File: src/rtl/mem_arbiter.sv
// ----------------------------------------------------------------------------
// mem_arbiter : shares one async SRAM between instruction fetch and MEM stage
// Revision    : 1.0
// ----------------------------------------------------------------------------
`default_nettype none

module mem_arbiter (
  input  logic        clk,
  input  logic        rst,
  input  logic        if_req,
  input  logic [15:0] if_addr,
  output logic [15:0] if_inst,
  output logic        if_valid,
  input  logic [1:0]  mem_op,
  input  logic [15:0] mem_addr,
  input  logic [15:0] mem_wdata,
  output logic [15:0] mem_rdata,
  output logic        mem_done,
  output logic        ram_pause,
  output logic [15:0] sram_addr,
  output logic [15:0] sram_dout,
  input  logic [15:0] sram_din,
  output logic        sram_drive,
  output logic        sram_ce_n,
  output logic        sram_oe_n,
  output logic        sram_we_n
);

  localparam logic [1:0] c_op_read  = 2'b01;
  localparam logic [1:0] c_op_write = 2'b10;

  typedef enum logic [2:0] {
    IDLE = 3'd0,
    RD1  = 3'd1,
    RD2  = 3'd2,
    WR1  = 3'd3,
    WR2  = 3'd4,
    WR3  = 3'd5,
    DONE = 3'd6
  } state_t;

  typedef enum logic [1:0] {
    K_FETCH = 2'd0,
    K_LOAD  = 2'd1,
    K_STORE = 2'd2
  } kind_t;

  state_t      r_state;
  state_t      w_next;
  kind_t       r_kind;
  logic [15:0] r_addr;
  logic [15:0] r_wdata;
  logic [15:0] r_if_inst;
  logic [15:0] r_mem_rdata;

  logic w_op_rd;
  logic w_op_wr;
  logic w_done_fetch;
  logic w_done_mem;

  // Reserved encoding 11 matches neither compare and so behaves as "none".
  assign w_op_rd      = (mem_op == c_op_read);
  assign w_op_wr      = (mem_op == c_op_write);
  assign w_done_fetch = (r_state == DONE) && (r_kind == K_FETCH);
  assign w_done_mem   = (r_state == DONE) && (r_kind != K_FETCH);

  always_comb begin
    w_next     = r_state;
    sram_ce_n  = 1'b1;
    sram_oe_n  = 1'b1;
    sram_we_n  = 1'b1;
    sram_drive = 1'b0;
    case (r_state)
      IDLE: begin
        if (w_op_rd)      w_next = RD1;
        else if (w_op_wr) w_next = WR1;
        else if (if_req)  w_next = RD1;
      end
      RD1: begin
        sram_ce_n = 1'b0;
        sram_oe_n = 1'b0;
        w_next    = RD2;
      end
      RD2: begin
        sram_ce_n = 1'b0;
        sram_oe_n = 1'b0;
        w_next    = DONE;
      end
      WR1: begin
        sram_ce_n  = 1'b0;
        sram_drive = 1'b1;
        w_next     = WR2;
      end
      WR2: begin
        sram_ce_n  = 1'b0;
        sram_drive = 1'b1;
        sram_we_n  = 1'b0;
        w_next     = WR3;
      end
      WR3: begin
        sram_ce_n  = 1'b0;
        sram_drive = 1'b1;
        w_next     = DONE;
      end
      default: w_next = IDLE;
    endcase
  end

  always_ff @(posedge clk) begin
    if (!rst) begin
      r_state     <= IDLE;
      r_kind      <= K_FETCH;
      r_addr      <= 16'h0000;
      r_wdata     <= 16'h0000;
      r_if_inst   <= 16'h0000;
      r_mem_rdata <= 16'h0000;
    end else begin
      r_state <= w_next;
      if (r_state == IDLE) begin
        if (w_op_rd) begin
          r_kind  <= K_LOAD;
          r_addr  <= mem_addr;
          r_wdata <= mem_wdata;
        end else if (w_op_wr) begin
          r_kind  <= K_STORE;
          r_addr  <= mem_addr;
          r_wdata <= mem_wdata;
        end else if (if_req) begin
          r_kind  <= K_FETCH;
          r_addr  <= if_addr;
          r_wdata <= mem_wdata;
        end
      end
      // Read data is captured on the edge that leaves RD2 and enters DONE.
      if (r_state == RD2) begin
        if (r_kind == K_FETCH) r_if_inst   <= sram_din;
        else                   r_mem_rdata <= sram_din;
      end
    end
  end

  assign sram_addr = r_addr;
  assign sram_dout = r_wdata;
  assign if_inst   = r_if_inst;
  assign mem_rdata = r_mem_rdata;
  assign if_valid  = w_done_fetch;
  assign mem_done  = w_done_mem;
  assign ram_pause = ((w_op_rd || w_op_wr) && !w_done_mem) || (if_req && !w_done_fetch);

endmodule

`default_nettype wire

File: config.mk
export PLATFORM = ihp-sg13g2
export DESIGN_NAME = mem_arbiter
export DESIGN_NICKNAME = d
export VERILOG_FILES = /design/src/rtl/mem_arbiter.sv
export SDC_FILE = /design/constraint.sdc
export NUM_CORES = 1
export LEC_CHECK = 0
export ABC_CLOCK_PERIOD_IN_PS = 2350
export BUFFER_PORTS_ARGS = -buffer_cell sg13g2_buf_2
export CORE_MARGIN = 25
export CORE_UTILIZATION = 50
export CTS_CLUSTER_SIZE = 4
export DETAILED_ROUTE_END_ITERATION = 16
export GPL_TIMING_DRIVEN = 0
export HOLD_SLACK_MARGIN = 0.05
export PLACE_DENSITY = 0.82
export SYNTH_ARGS = -nofsm -noshare
export SYNTH_HDL_FRONTEND = slang
export SYNTH_SLANG_ARGS = --single-unit
File: constraint.sdc
create_clock -name clk -period 2.35 [get_ports clk]
set_input_delay 0 -clock clk [delete_from_list [all_inputs] [get_ports clk]]
set_output_delay 0 -clock clk [all_outputs]
set_load 0.005 [all_outputs]
==> results by stage, run 1 <==
Timing:
- The max-slew violation count is 0.
- Setup repair after global routing left no endpoint under its margin.
- The hold violation total from the final report came to 0.
- The highest clock rate is 539 MHz.
- The clock arrives with 0.00385 ns of skew.
- The max-fanout violation count was 1.
- The clock period minus worst slack is 1.85 ns.
- The worst pin sits at a relative slew slack of 0.853.
- Setup total negative slack on the finished layout was measured at 0 ns.
- The slew at the pin closest to its max-slew limit is 0.368 ns.
- Setup violations remaining at the end of the flow were counted as 0.
- In the finished design, the share of the clock period the worst path needs comes to 0.789.

CTS:
- For this design, the sink count on the clock tree is 69.
- The number of buffers inserted during clock tree synthesis is 17.
- The clock-pin slew of the registers on the worst-case setup and hold paths is 0.03 ns.
- The CTS tree is built.
- In this run the number of H-tree levels came out at 4.
- The insertion delay of the later-clocked pin in the worst-skew pair is 0.33 ns.
- The clock passes through at most 2 buffers.
- The post-CTS setup repair buffer count is 0.
- The root buffer selected by CTS is sg13g2_buf_4.

Drt:
- The detailed router placed 3484 vias in this run.
- The violation count after the first detailed-routing iteration is 224.
- The pre-antenna-repair detailed-routing pass consisted of 4 iterations.
- The count of antenna-violating nets left after detailed routing is 0.
- Using the TritonRoute via totals, the vias-per-cell ratio works out to 5.21.
- The routed wire length is 18400 µm.
- The routed length per placed instance is 27.5 µm.
- In the routed design, unresolved DRC markers number 0.

Setup path:
- The category of the most critical setup path is input pin to flop.
- The highest net fanout along the worst path is 8.
- The worst-case reg-to-reg path depth is 10.
- Setup slack on the worst reg-to-reg path comes out at 0.53 ns.
- The source of the worst register-to-register timing path is r_state[0].
- Data on the critical path is required at its endpoint by 2.56 ns.
- STA classifies the critical path startpoint as an input pin.
- The kind of end point of the critical path is a flop.
- The endpoint identified for the worst register-to-register timing path is sram_addr[0].
- For the worst setup path, the data arrival time is 2.07 ns.

Synth:
- The count of yosys warnings during synthesis is 1.
- The average instance area after synthesis is 17.8 µm².
- The synthesized design contains 69 register bits.
- For this run, the register share of the synthesized area comes to 0.557.
- The number of distinct library cell variants in the gate-level netlist after synthesis is 28.
- The mapped netlist covers 0.00607 mm².
- After technology mapping, the gate count stands at 342.

Global route:
- The via count of the first global-routing pass is 3530.
- Global routing finished with a remaining overflow of 0.
- The global-route wire length before repair is 27100 µm.
- The initial antenna violation count is 0.
- Entering global routing, the biggest net connects 17 pins.
- Across every metal layer, demand over resource in global routing totals 0.0963.

Floorplanning:
- The x dimension of the die is 160 µm.
- The top-level port count is 140.
- The starting density of the core is 0.524.
- The die covers 0.0257 mm².
- The number of standard-cell rows in the floorplan is 28.
- In this run the vertical extent of the chip is 160 µm.
- The core region is 0.0116 mm².
- During tapcell insertion the tool placed 0 well taps.

Run:
- The tool flagged a number of max-cap violations equal to 0.

Min path:
- The worst-case hold path end point is if_inst[3].
- In this run the most critical hold path is launched from sram_din[3].
- The worst hold path passes through 4 cells.
- The path class of the tightest hold or removal check is input pin to flop.

Pwr:
- The worst ir drop on vdd is 9.66 mV.
- The power density over cell area is 347 mW/mm².
- The standby leakage power is 215 nW.

Status:
- The run finished, with violations left.
- The final reports fail on fanout limit.

Final layout:
- Compared with the post-synthesis result, the final layout area differs by 57.8%.
- In the final layout, the share of cells above drive strength 1 is 0.294.
- In the layout the commonest cells are sg13g2_buf_2 (143), sg13g2_dlygate4sd3_1 (70), sg13g2_dfrbpq_1 (69), sg13g2_tiehi (69), sg13g2_nand2_1 (57).
- The number of antenna repair diodes is 0.
- The non-filler instance count after layout is 669.
- The library cell used most frequently in the layout, excluding fill and tap cells, is sg13g2_buf_2.
- The number of nets in the final layout is 729.

Placed design:
- Buffers placed on the I/O ports in this run total 138.
- The post-detailed-placement half-perimeter wirelength is 12800 µm.
- In this run, placement finished with an instance count of 571.
- The final RePlAce weighted congestion is 0.578.
-- cell families (layout without fill, tap and decap cells) --
group / count (synthesis) / count (layout) / share of synthesized area
compound gates: 74 / 74 / 0.123
xor+xnor: 3 / 3 / 0.00717
buf+inv: 28 / 287 / 0.0550
flops: 69 / 69 / 0.557
mux: 17 / 17 / 0.0511
other cells: 1 / 69 / 0.00120
simple gates: 150 / 150 / 0.206
-- worst max-delay path by stage --
stage / slack [ns] / to / cells after the start / startpoint
after CTS: 0.60 / sram_addr[0] / 10 / r_state[0]
after global placement: 1.19 / if_inst[8] / 5 / r_state[2]
after floorplan: 1.33 / if_inst[10] / 5 / r_state[2]
after detailed placement: 0.78 / if_inst[8] / 8 / r_state[1]
after global routing: 0.44 / sram_addr[12] / 11 / mem_op[0]
final: 0.50 / sram_addr[15] / 11 / mem_op[0]
-- cells in the mapped netlist --
cell type        number  area (µm²)
sg13g2_nand2_1       57         414
sg13g2_mux2_2         1        20.0
sg13g2_nor2b_1        3        27.2
sg13g2_nor3_2         1        16.3
sg13g2_xor2_1         2        29.0
sg13g2_and2_1         1        9.07
sg13g2_a21oi_1       37         336
sg13g2_mux2_1        16         290
sg13g2_nand2b_1      34         308
sg13g2_dfrbpq_1      69        3380
sg13g2_o21ai_1       21         191
sg13g2_nand2b_2       1        14.5
sg13g2_nand2_2       10         109
sg13g2_a21oi_2       13         189
sg13g2_nor2_1        35         254
sg13g2_nand3b_1       1        12.7
sg13g2_buf_1         10        72.6
sg13g2_buf_8          7         165
sg13g2_tiehi          1        7.26
sg13g2_xnor2_1        1        14.5
sg13g2_or3_2          1        14.5
sg13g2_buf_2          5        45.4
sg13g2_nor4_2         1        21.8
sg13g2_inv_1          4        21.8
sg13g2_nor4_1         2        21.8
sg13g2_buf_4          2        29.0
sg13g2_nor3_1         3        27.2
sg13g2_a22oi_1        3        32.5
-- metrics by stage --
stage	worst slack (ns)	power, mW	utilization	instance area (µm²)	hold slack [ns]
finish	0.496	3.33	0.827	9580	0.220
global route	0.436	3.46	0.827	9580	0.193
CTS	0.599	3.32	0.827	9580	0.200
detailed placement	0.781	2.36	0.689	7990	0.174
global placement	1.19	2.31	0.675	7820	0.173
floorplan	1.33	2.11	-	6570	0.0992
-- sequential cells by signal (all words and copies together) (netlist names) --
signal	cells
if_inst	16
r_state	3
r_kind	2
mem_rdata	16
sram_dout	16
sram_addr	16
-- area by class of cell --
cell class,instances,area [µm²]
plain buffers,24,312
clock inverters,11,59.9
flip-flops and latches,69,3380
multi-input cells,244,2350
inverters,4,21.8
tie cells,69,501
fillers,414,2000
clock buffers,17,392
repair buffers,231,2560
-- worst max-delay path, stage by stage --
cell	delay, ns
sg13g2_dlygate4sd3_1	0.37
sg13g2_buf_2	0.13
sg13g2_xnor2_1	0.11
sg13g2_buf_2	0.10
sg13g2_buf_1	0.23
sg13g2_buf_4	0.18
sg13g2_buf_1	0.22
sg13g2_mux2_1	0.22
sg13g2_dlygate4sd3_1	0.38
sg13g2_nor2_1	0.07
sg13g2_nor2_1	0.05
-- power by group --
part	switching, mW	internal, mW
sequential	0.0453	1.75
clock	0.342	0.527
combinational	0.303	0.356
-- what timing repair did --
item / in CTS / in global routing
hold buffers: 70 / 0
endpoints found under the hold margin: 67 / 0
gates resized for setup: 0 / 0
-- per-layer routing --
metal	track usage	routed length, µm	up-vias
Metal1	-	-	1761
Metal2	0.267	10300	1622
Metal3	0.132	7330	101
Metal4	0.00157	699	0
Metal5	0	0	-
No activity file was read; power rests on OpenSTA's default activity.
==> run 2, diff against run 1 <==
--- a/config.mk
+++ b/config.mk
@@ -5,7 +5,8 @@
 export SDC_FILE = /design/constraint.sdc
 export NUM_CORES = 1
 export LEC_CHECK = 0
-export ABC_CLOCK_PERIOD_IN_PS = 2350
+export ABC_AREA = 1
+export ABC_CLOCK_PERIOD_IN_PS = 1800
 export BUFFER_PORTS_ARGS = -buffer_cell sg13g2_buf_2
 export CORE_MARGIN = 25
 export CORE_UTILIZATION = 50
@@ -13,7 +14,7 @@
 export DETAILED_ROUTE_END_ITERATION = 16
 export GPL_TIMING_DRIVEN = 0
 export HOLD_SLACK_MARGIN = 0.05
-export PLACE_DENSITY = 0.82
+export PLACE_DENSITY = 0.81
 export SYNTH_ARGS = -nofsm -noshare
 export SYNTH_HDL_FRONTEND = slang
 export SYNTH_SLANG_ARGS = --single-unit
==> constraint.sdc (replaced) <==
create_clock -name clk -period 1.8 [get_ports clk]
set_input_delay 0 -clock clk [delete_from_list [all_inputs] [get_ports clk]]
set_output_delay 0 -clock clk [all_outputs]
set_load 0.005 [all_outputs]
==> results by stage, run 2 <==
Timing:
- The hold violation total from the final report is 0.
- The worst-case headroom to the max-slew limit is 0.887.
- Based on the critical path, the design can be clocked at up to 596 MHz.
- The max-fanout violation count is 1.
- For the pin with the worst max-slew slack, the measured transition is 0.284 ns.
- The clock period minus worst slack is 1.68 ns.
- The worst clock skew is 0.00390 ns.
- The post-route clock period utilization is 0.933.
- Setup repair after global routing left no endpoint under its margin.
- Summed over all failing endpoints, the final setup total negative slack is 0 ns.
- The max-slew violation count is 0.
- The final-report setup violation count is 0.

CTS:
- The H-tree was split into 4 levels.
- The maximum number of buffers from clock root to sink is 2.
- The number of buffers inserted during clock tree synthesis is 17.
- The clock-pin slew of the registers on the worst-case setup and hold paths is 0.04 ns.
- The clock sink total is 69.
- The CTS tree is built.
- Post-CTS repair changed the size of 0 cells.
- The insertion delay of the later-clocked pin in the worst-skew pair is 0.33 ns.
- The root buffer selected by CTS is sg13g2_buf_4.

Min path:
- Along the worst hold path, the cell count comes to 7.
- In this run the most critical hold path is launched from if_req.
- The tightest min-delay check is of the input pin to flop type.
- The worst-case hold path end point is sram_dout[2].

Synth:
- After synthesis the netlist holds a flip-flop and latch count of 69.
- The commonest cells after synthesis are sg13g2_inv_1 (86), sg13g2_nand2_1 (74), sg13g2_nor2_1 (72).
- The number of distinct library cell variants in the gate-level netlist after synthesis is 15.
- The average instance area after synthesis is 14.0 µm².
- Counting every instance in the synthesized netlist gives 437.
- The largest total area in the synthesized netlist belongs to sg13g2_dfrbpq_1.
- By area the synthesized netlist is led by sg13g2_dfrbpq_1 (55%), sg13g2_nand2_1 (8.8%), sg13g2_nor2_1 (8.5%), sg13g2_inv_1 (7.7%), sg13g2_o21ai_1 (7.4%).
- The post-synthesis instance area is 0.00611 mm².
- The share of the synthesized area in the top cell type is 0.553.
- For this run, the number of Yosys warnings is 1.
- The post-synthesis sequential area ratio is 0.553.
- For this run, the leading register cell type out of synthesis is sg13g2_dfrbpq_1.
- The most repeated cell in the gate-level netlist after synthesis is sg13g2_inv_1.

Global route:
- The total routing resource utilization after global routing is 0.0959.
- The pin count of the biggest net entering global routing is 17.
- Summed over all layers, the global routing overflow is 0.
- The via count of the first global-routing pass came to 3752.
- The initial antenna violation count is 0.
- The first global-routing pass estimated 27300 µm of wire.

Drt:
- The routed wire length is 18200 µm.
- The violation count after the first detailed-routing iteration is 263.
- The routed length per placed instance is 23.8 µm.
- For this run, the detailed router's first-pass iteration total came to 4.
- After detailed routing, the number of vias per cell comes to 5.06.
- The total vias in the final route is 3863.
- The DRC violation count after routing is 0.
- The detail route stage leaves a number of antenna-violating nets equal to 0.

Final layout:
- In the layout the commonest cells are sg13g2_buf_2 (138), sg13g2_inv_1 (97), sg13g2_nand2_1 (74).
- From synthesis to final layout, the design area changed by 57.2%.
- The most common cell after layout, fill and taps aside is sg13g2_buf_2.
- Of the cells placed in the final design, the portion with a size suffix greater than 1 is 0.205.
- The non-filler instance count after layout is 764.
- 0 antenna diodes ended up in the layout.
- At the end of the flow, the number of nets in the layout was 824.

Setup path:
- The critical path data arrival time is 1.89 ns.
- At the worst endpoint, the required time is 2.01 ns.
- The end of the worst register-to-register path is mem_rdata[4].
- In this run the critical register-to-register path is launched from r_state[1].
- The slack of the worst reg-to-reg path is 0.12 ns.
- STA classifies the critical path startpoint as a flop.
- STA classifies the critical path endpoint as a flop.
- For the worst flop-to-flop path, the logic depth is 8.
- The highest net fanout along the worst path is 8.
- The category of the most critical setup path is flop to flop.

Floorplanning:
- 140 I/O pins were placed.
- The x dimension of the die is 161 µm.
- The core region is 0.0116 mm².
- The starting density of the core is 0.526.
- The area enclosed by the die boundary is 0.0258 mm².
- The floorplan has 28 rows.
- The y dimension of the die is 161 µm.
- The well-tap cell count is 0.

Pwr:
- For this design the static power due to leakage is 209 nW.
- In this run the power density over the cells is 501 mW/mm².
- The share of total power dissipated in combinational logic is 0.232.
- The internal portion of total power is 3.67 mW.
- The worst ir drop on vdd is 8.65 mV.
- The switching portion of total power is 0.238.
- The net switching component of the power is 1.15 mW.
- Of the total power, registers draw 0.534.
- Of the total power, the clock network draws 0.234.

Placed design:
- At the end of routability-driven placement, the weighted congestion stood at 0.562.
- Counting tap cells, the placed design contains a total of 667 instances.
- The post-detailed-placement half-perimeter wirelength is 13300 µm.
- The count of port buffers added during placement is 138.

Status:
- The checks that failed: fanout limit.
- The run finished, with violations left.

Run:
- Max-cap violations in this run came to 0.
-- run 2: cell types whose count changed after synthesis, sizes merged, moves of 3 or more --
| cell | before | now |
|---|---|---|
| inv | 4 | 87 |
| a21oi | 50 | 36 |
| nand2b | 35 | 0 |
| nor2 | 35 | 72 |
| nand3 | 0 | 17 |
| o21ai | 21 | 50 |
| nor4 | 3 | 0 |
| nand2 | 67 | 75 |
| mux2 | 17 | 0 |
| a22oi | 3 | 0 |
-- run 2: final cells by class --
type / count / area [µm²]
plain buffers: 23 / 167
multi-input cells: 257 / 2080
clock buffers: 17 / 392
tie cells: 69 / 501
repair buffers: 231 / 2550
flip-flops and latches: 69 / 3380
fillers: 451 / 2020
clock inverters: 11 / 59.9
inverters: 87 / 475
-- run 2: cell families (layout without fill, tap and decap cells) --
family / after synthesis / in the layout / share of synthesized area
flip-flops: 69 / 69 / 0.553
AO/OA/AOI/OAI: 86 / 86 / 0.128
other: 1 / 69 / 0.00119
XOR/XNOR: 1 / 1 / 0.00237
AND/OR/NAND/NOR: 170 / 170 / 0.211
buffers and inverters: 110 / 369 / 0.105
-- run 2: worst max path at each step --
stage,cells after the start,to,startpoint,slack [ns]
floorplan,7,r_kind[1],r_state[1],0.73
global placement,8,sram_dout[15],mem_op[0],0.50
detailed placement,10,sram_dout[12],mem_op[0],0.30
CTS,8,mem_rdata[4],r_state[1],0.18
global route,8,mem_rdata[4],r_state[1],0.02
finish,8,mem_rdata[4],r_state[1],0.12
-- run 2: worst max-delay path, cell delays in order (launching register included) --
cell and delay [ns]:
sg13g2_dfrbpq_1 0.24, sg13g2_inv_1 0.05, sg13g2_nor3_1 0.17, sg13g2_nand2_1 0.21, sg13g2_buf_1 0.16, sg13g2_buf_1 0.17
sg13g2_o21ai_1 0.12, sg13g2_dlygate4sd3_1 0.40, sg13g2_a21oi_1 0.04
-- run 2: through the flow --
step / hold WS (ns) / area, µm² / worst slack [ns] / total power [mW] / utilization
2_1_floorplan: 0.0771 / 6610 / 0.726 / 3.05 / -
3_3_place_gp: 0.217 / 7860 / 0.498 / 3.47 / 0.676
3_5_place_dp: 0.185 / 8030 / 0.305 / 3.56 / 0.691
4_1_cts: 0.152 / 9610 / 0.180 / 4.80 / 0.826
5_1_grt: 0.183 / 9610 / 0.0246 / 5.05 / 0.826
6_report: 0.163 / 9610 / 0.121 / 4.82 / 0.826
-- run 2: metal layers --
layer / track usage / wire length [µm] / share of wire / vias to the layer above
Metal5: 0 / 0 / 0 / -
Metal1: - / - / - / 1964
Metal4: 0.00156 / 869 / 0.048 / 0
Metal2: 0.273 / 10600 / 0.58 / 1751
Metal3: 0.126 / 6770 / 0.37 / 148
-- run 2: repair_timing --
| item | 4_1_cts | 5_1_grt |
|---|---|---|
| setup buffers | 0 | 0 |
| endpoints found under the hold margin | 67 | 0 |
| hold buffers | 69 | 0 |
-- run 2: power groups by stage --
stage                     clock network [mW]  logic [mW]  registers (mW)
after floorplan                            0       0.471            2.58
after global placement                     0       0.893            2.58
after detailed placement                   0       0.967            2.59
after CTS                               1.14        1.09            2.57
after global routing                    1.22        1.24            2.59
final                                   1.13        1.12            2.57
==> run 3, diff against run 2 <==
--- a/config.mk
+++ b/config.mk
@@ -14,7 +14,7 @@
 export DETAILED_ROUTE_END_ITERATION = 16
 export GPL_TIMING_DRIVEN = 0
 export HOLD_SLACK_MARGIN = 0.05
-export PLACE_DENSITY = 0.81
+export PLACE_DENSITY_LB_ADDON = 0.15
 export SYNTH_ARGS = -nofsm -noshare
 export SYNTH_HDL_FRONTEND = slang
 export SYNTH_SLANG_ARGS = --single-unit
==> results by stage, run 3 (synthesis gave the netlist of run 2 again) <==
Status:
- The flow ran to the end, but the final reports show violations.
- The checks that failed: fanout limit.

Global route:
- The via count of the first global-routing pass is 3773.
- The initial antenna violation count is 0.
- In the global route stage, overall resource usage came out at 0.0934.
- The pin count of the biggest net entering global routing is 17.
- The first global-routing pass estimated 26700 µm of wire.
- For this run the aggregate overflow at the end of global routing stands at 0.

Drt:
- The uppermost signal routing layer after detailed routing is Metal5.
- The first routing iteration left 398 violations.
- Summed over all layers, the routed wires come to 17800 µm.
- The DRC violation count after routing is 0.
- The total length of routed Metal4 wires is 954 µm.
- After detailed routing, the average wire length per cell comes to 23.2 µm.
- The Metal2 wire length is 9720 µm.
- The total vias in the final route is 3788.
- The wire length on Metal3 is 7080 µm.
- The first-pass iteration count of the detailed router is 5.
- Once detail routing completed, the nets flagged for antenna violations numbered 0.
- Using the TritonRoute via totals, the vias-per-cell ratio works out to 4.95.

Min path:
- The classification of the worst-slack hold path is input pin to flop.

Floorplanning:
- The starting density of the core is 0.526.
- The x dimension of the die is 161 µm.
- The core region is 0.0116 mm².
- The floorplan step defined a die boundary enclosing 0.0258 mm².
- The floorplan has 28 rows.
- Measured along the y axis, the die boundary spans 161 µm.
- The well-tap cell count is 0.
- Pin placement for this block handled 140 I/O pins.

CTS:
- The post-CTS setup repair buffer count is 0.
- The clock sink total is 69.
- The number of H-tree levels is 4.
- The insertion delay of the later-clocked pin in the worst-skew pair is 0.33 ns.
- The CTS tree is built.
- The number of buffers inserted during clock tree synthesis is 17.
- The maximum number of buffers from clock root to sink is 2.
- The clock-pin slew of the registers on the worst-case setup and hold paths is 0.03 ns.
- The root buffer selected by CTS is sg13g2_buf_4.

Timing:
- For the pin with the worst max-slew slack, the measured transition is 0.304 ns.
- The max-fanout violation count is 1.
- The worst clock skew is 0.00389 ns.
- The hold violation total from the final report is 0.
- The highest clock rate is 590 MHz.
- In the post-route analysis, the smallest setup slack over all paths is 0.105 ns.
- The post-route clock period utilization is 0.942.
- The max-slew violation count is 0.
- Final hold analysis gives a worst-case slack of 0.170 ns.
- Headroom to the max-slew limit came out at 0.879.
- The worst path in the final design needs a cycle of 1.70 ns, including I/O delays and setup.
- The final-report setup violation count is 0.
- Setup total negative slack on the finished layout was measured at 0 ns.
- Setup repair after global routing left no endpoint under its margin.

Setup path:
- At the worst endpoint, the required time is 1.99 ns.
- The highest net fanout along the worst path is 8.
- Data arrives at the worst endpoint at 1.89 ns.
- The category of the most critical setup path is flop to flop.
- STA classifies the critical path endpoint as a flop.
- The worst setup path is launched from a flop.

Placed design:
- The number of cells in the design after placement is 667.
- The count of port buffers added during placement is 138.
- Detailed placement ended at an HPWL of 12900 µm.
- The worst setup timing slack at the placement stage is 0.293 ns.
- The final RePlAce weighted congestion is 0.566.
- The area after detailed placement is 0.00803 mm².

Run:
- The count of maximum capacitance violations is 0.

Final layout:
- The layout cell share with drive strength beyond 1 is 0.208.
- The number of antenna repair diodes is 0.
- The area growth from synthesis to layout is 57.6%.
- The summed area of non-filler cells in the final layout is 0.00964 mm².
- The non-filler instance count after layout is 765.
- Leaving out fill and tap cells, the most frequent cell in the layout is sg13g2_buf_2.
- Once layout is complete, the utilization of the core stands at 0.828.
- The library cells used most frequently in the layout, excluding fill and tap cells, are sg13g2_buf_2 (139), sg13g2_inv_1 (97), sg13g2_nand2_1 (74).
- In the final design database the tool counted 825 nets.

Pwr:
- The worst ir drop on vdd is 7.07 mV.
- Summed over all nets, the switching power comes to 1.13 mW.
- The analysis attributes to cell leakage a power of 205 nW.
- The share of total power in sequential cells is 0.535.
- Power spread over the standard cell area amounts to 499 mW/mm².
- The proportion of power drawn by combinational gates is 0.233.
- Summing internal, switching and leakage power gives 4.81 mW.
- Cell internal power was estimated by the tool at 3.68 mW.
- Of the total power, the clock network draws 0.233.
- Of the total power, the share spent switching nets is 0.234.
[run 3: power groups by stage]
stage / clock, mW / combinational [mW] / sequential, mW
6_report: 1.12 / 1.12 / 2.57
4_1_cts: 1.14 / 1.09 / 2.57
2_1_floorplan: 0 / 0.471 / 2.58
3_3_place_gp: 0 / 0.896 / 2.58
3_5_place_dp: 0 / 0.961 / 2.59
5_1_grt: 1.21 / 1.26 / 2.59
[run 3: worst max-delay path: stages (launching register included)]
cell                  delay (ns)
sg13g2_dfrbpq_1             0.22
sg13g2_nor2_1               0.10
sg13g2_inv_1                0.09
sg13g2_nor2_1               0.09
sg13g2_buf_1                0.12
sg13g2_buf_2                0.13
sg13g2_buf_1                0.12
sg13g2_buf_4                0.13
sg13g2_nand3b_1             0.08
sg13g2_dlygate4sd3_1        0.39
sg13g2_a21oi_1              0.08
[run 3: final timing paths]
kind,from,to,slack [ns],cells after the start
worst max register to register,r_state[1],r_kind[0],0.10,10
worst max-delay path,r_state[1],r_kind[0],0.10,10
worst min-delay path,if_req,sram_dout[6],0.17,7
worst min register to register,mem_rdata[15],mem_rdata[15],0.29,2
[run 3: what timing repair did]
action,4_1_cts,5_1_grt
resized for setup,0,3
hold buffers,70,0
endpoints found under the setup margin,0,1
hold endpoints to repair,67,0
[run 3: area by class of cell]
cell class	count	area (µm²)
flip-flops and latches	69	3380
repair buffers	232	2580
multi-input cells	257	2080
fillers	449	2000
tie cells	69	501
inverters	87	475
clock buffers	17	392
plain buffers	23	167
clock inverters	11	59.9
[run 3: routing by layer]
metal	vias up	global-route usage
Metal4	2	0.00539
Metal2	1691	0.252
Metal1	1967	-
Metal5	-	0
Metal3	128	0.131
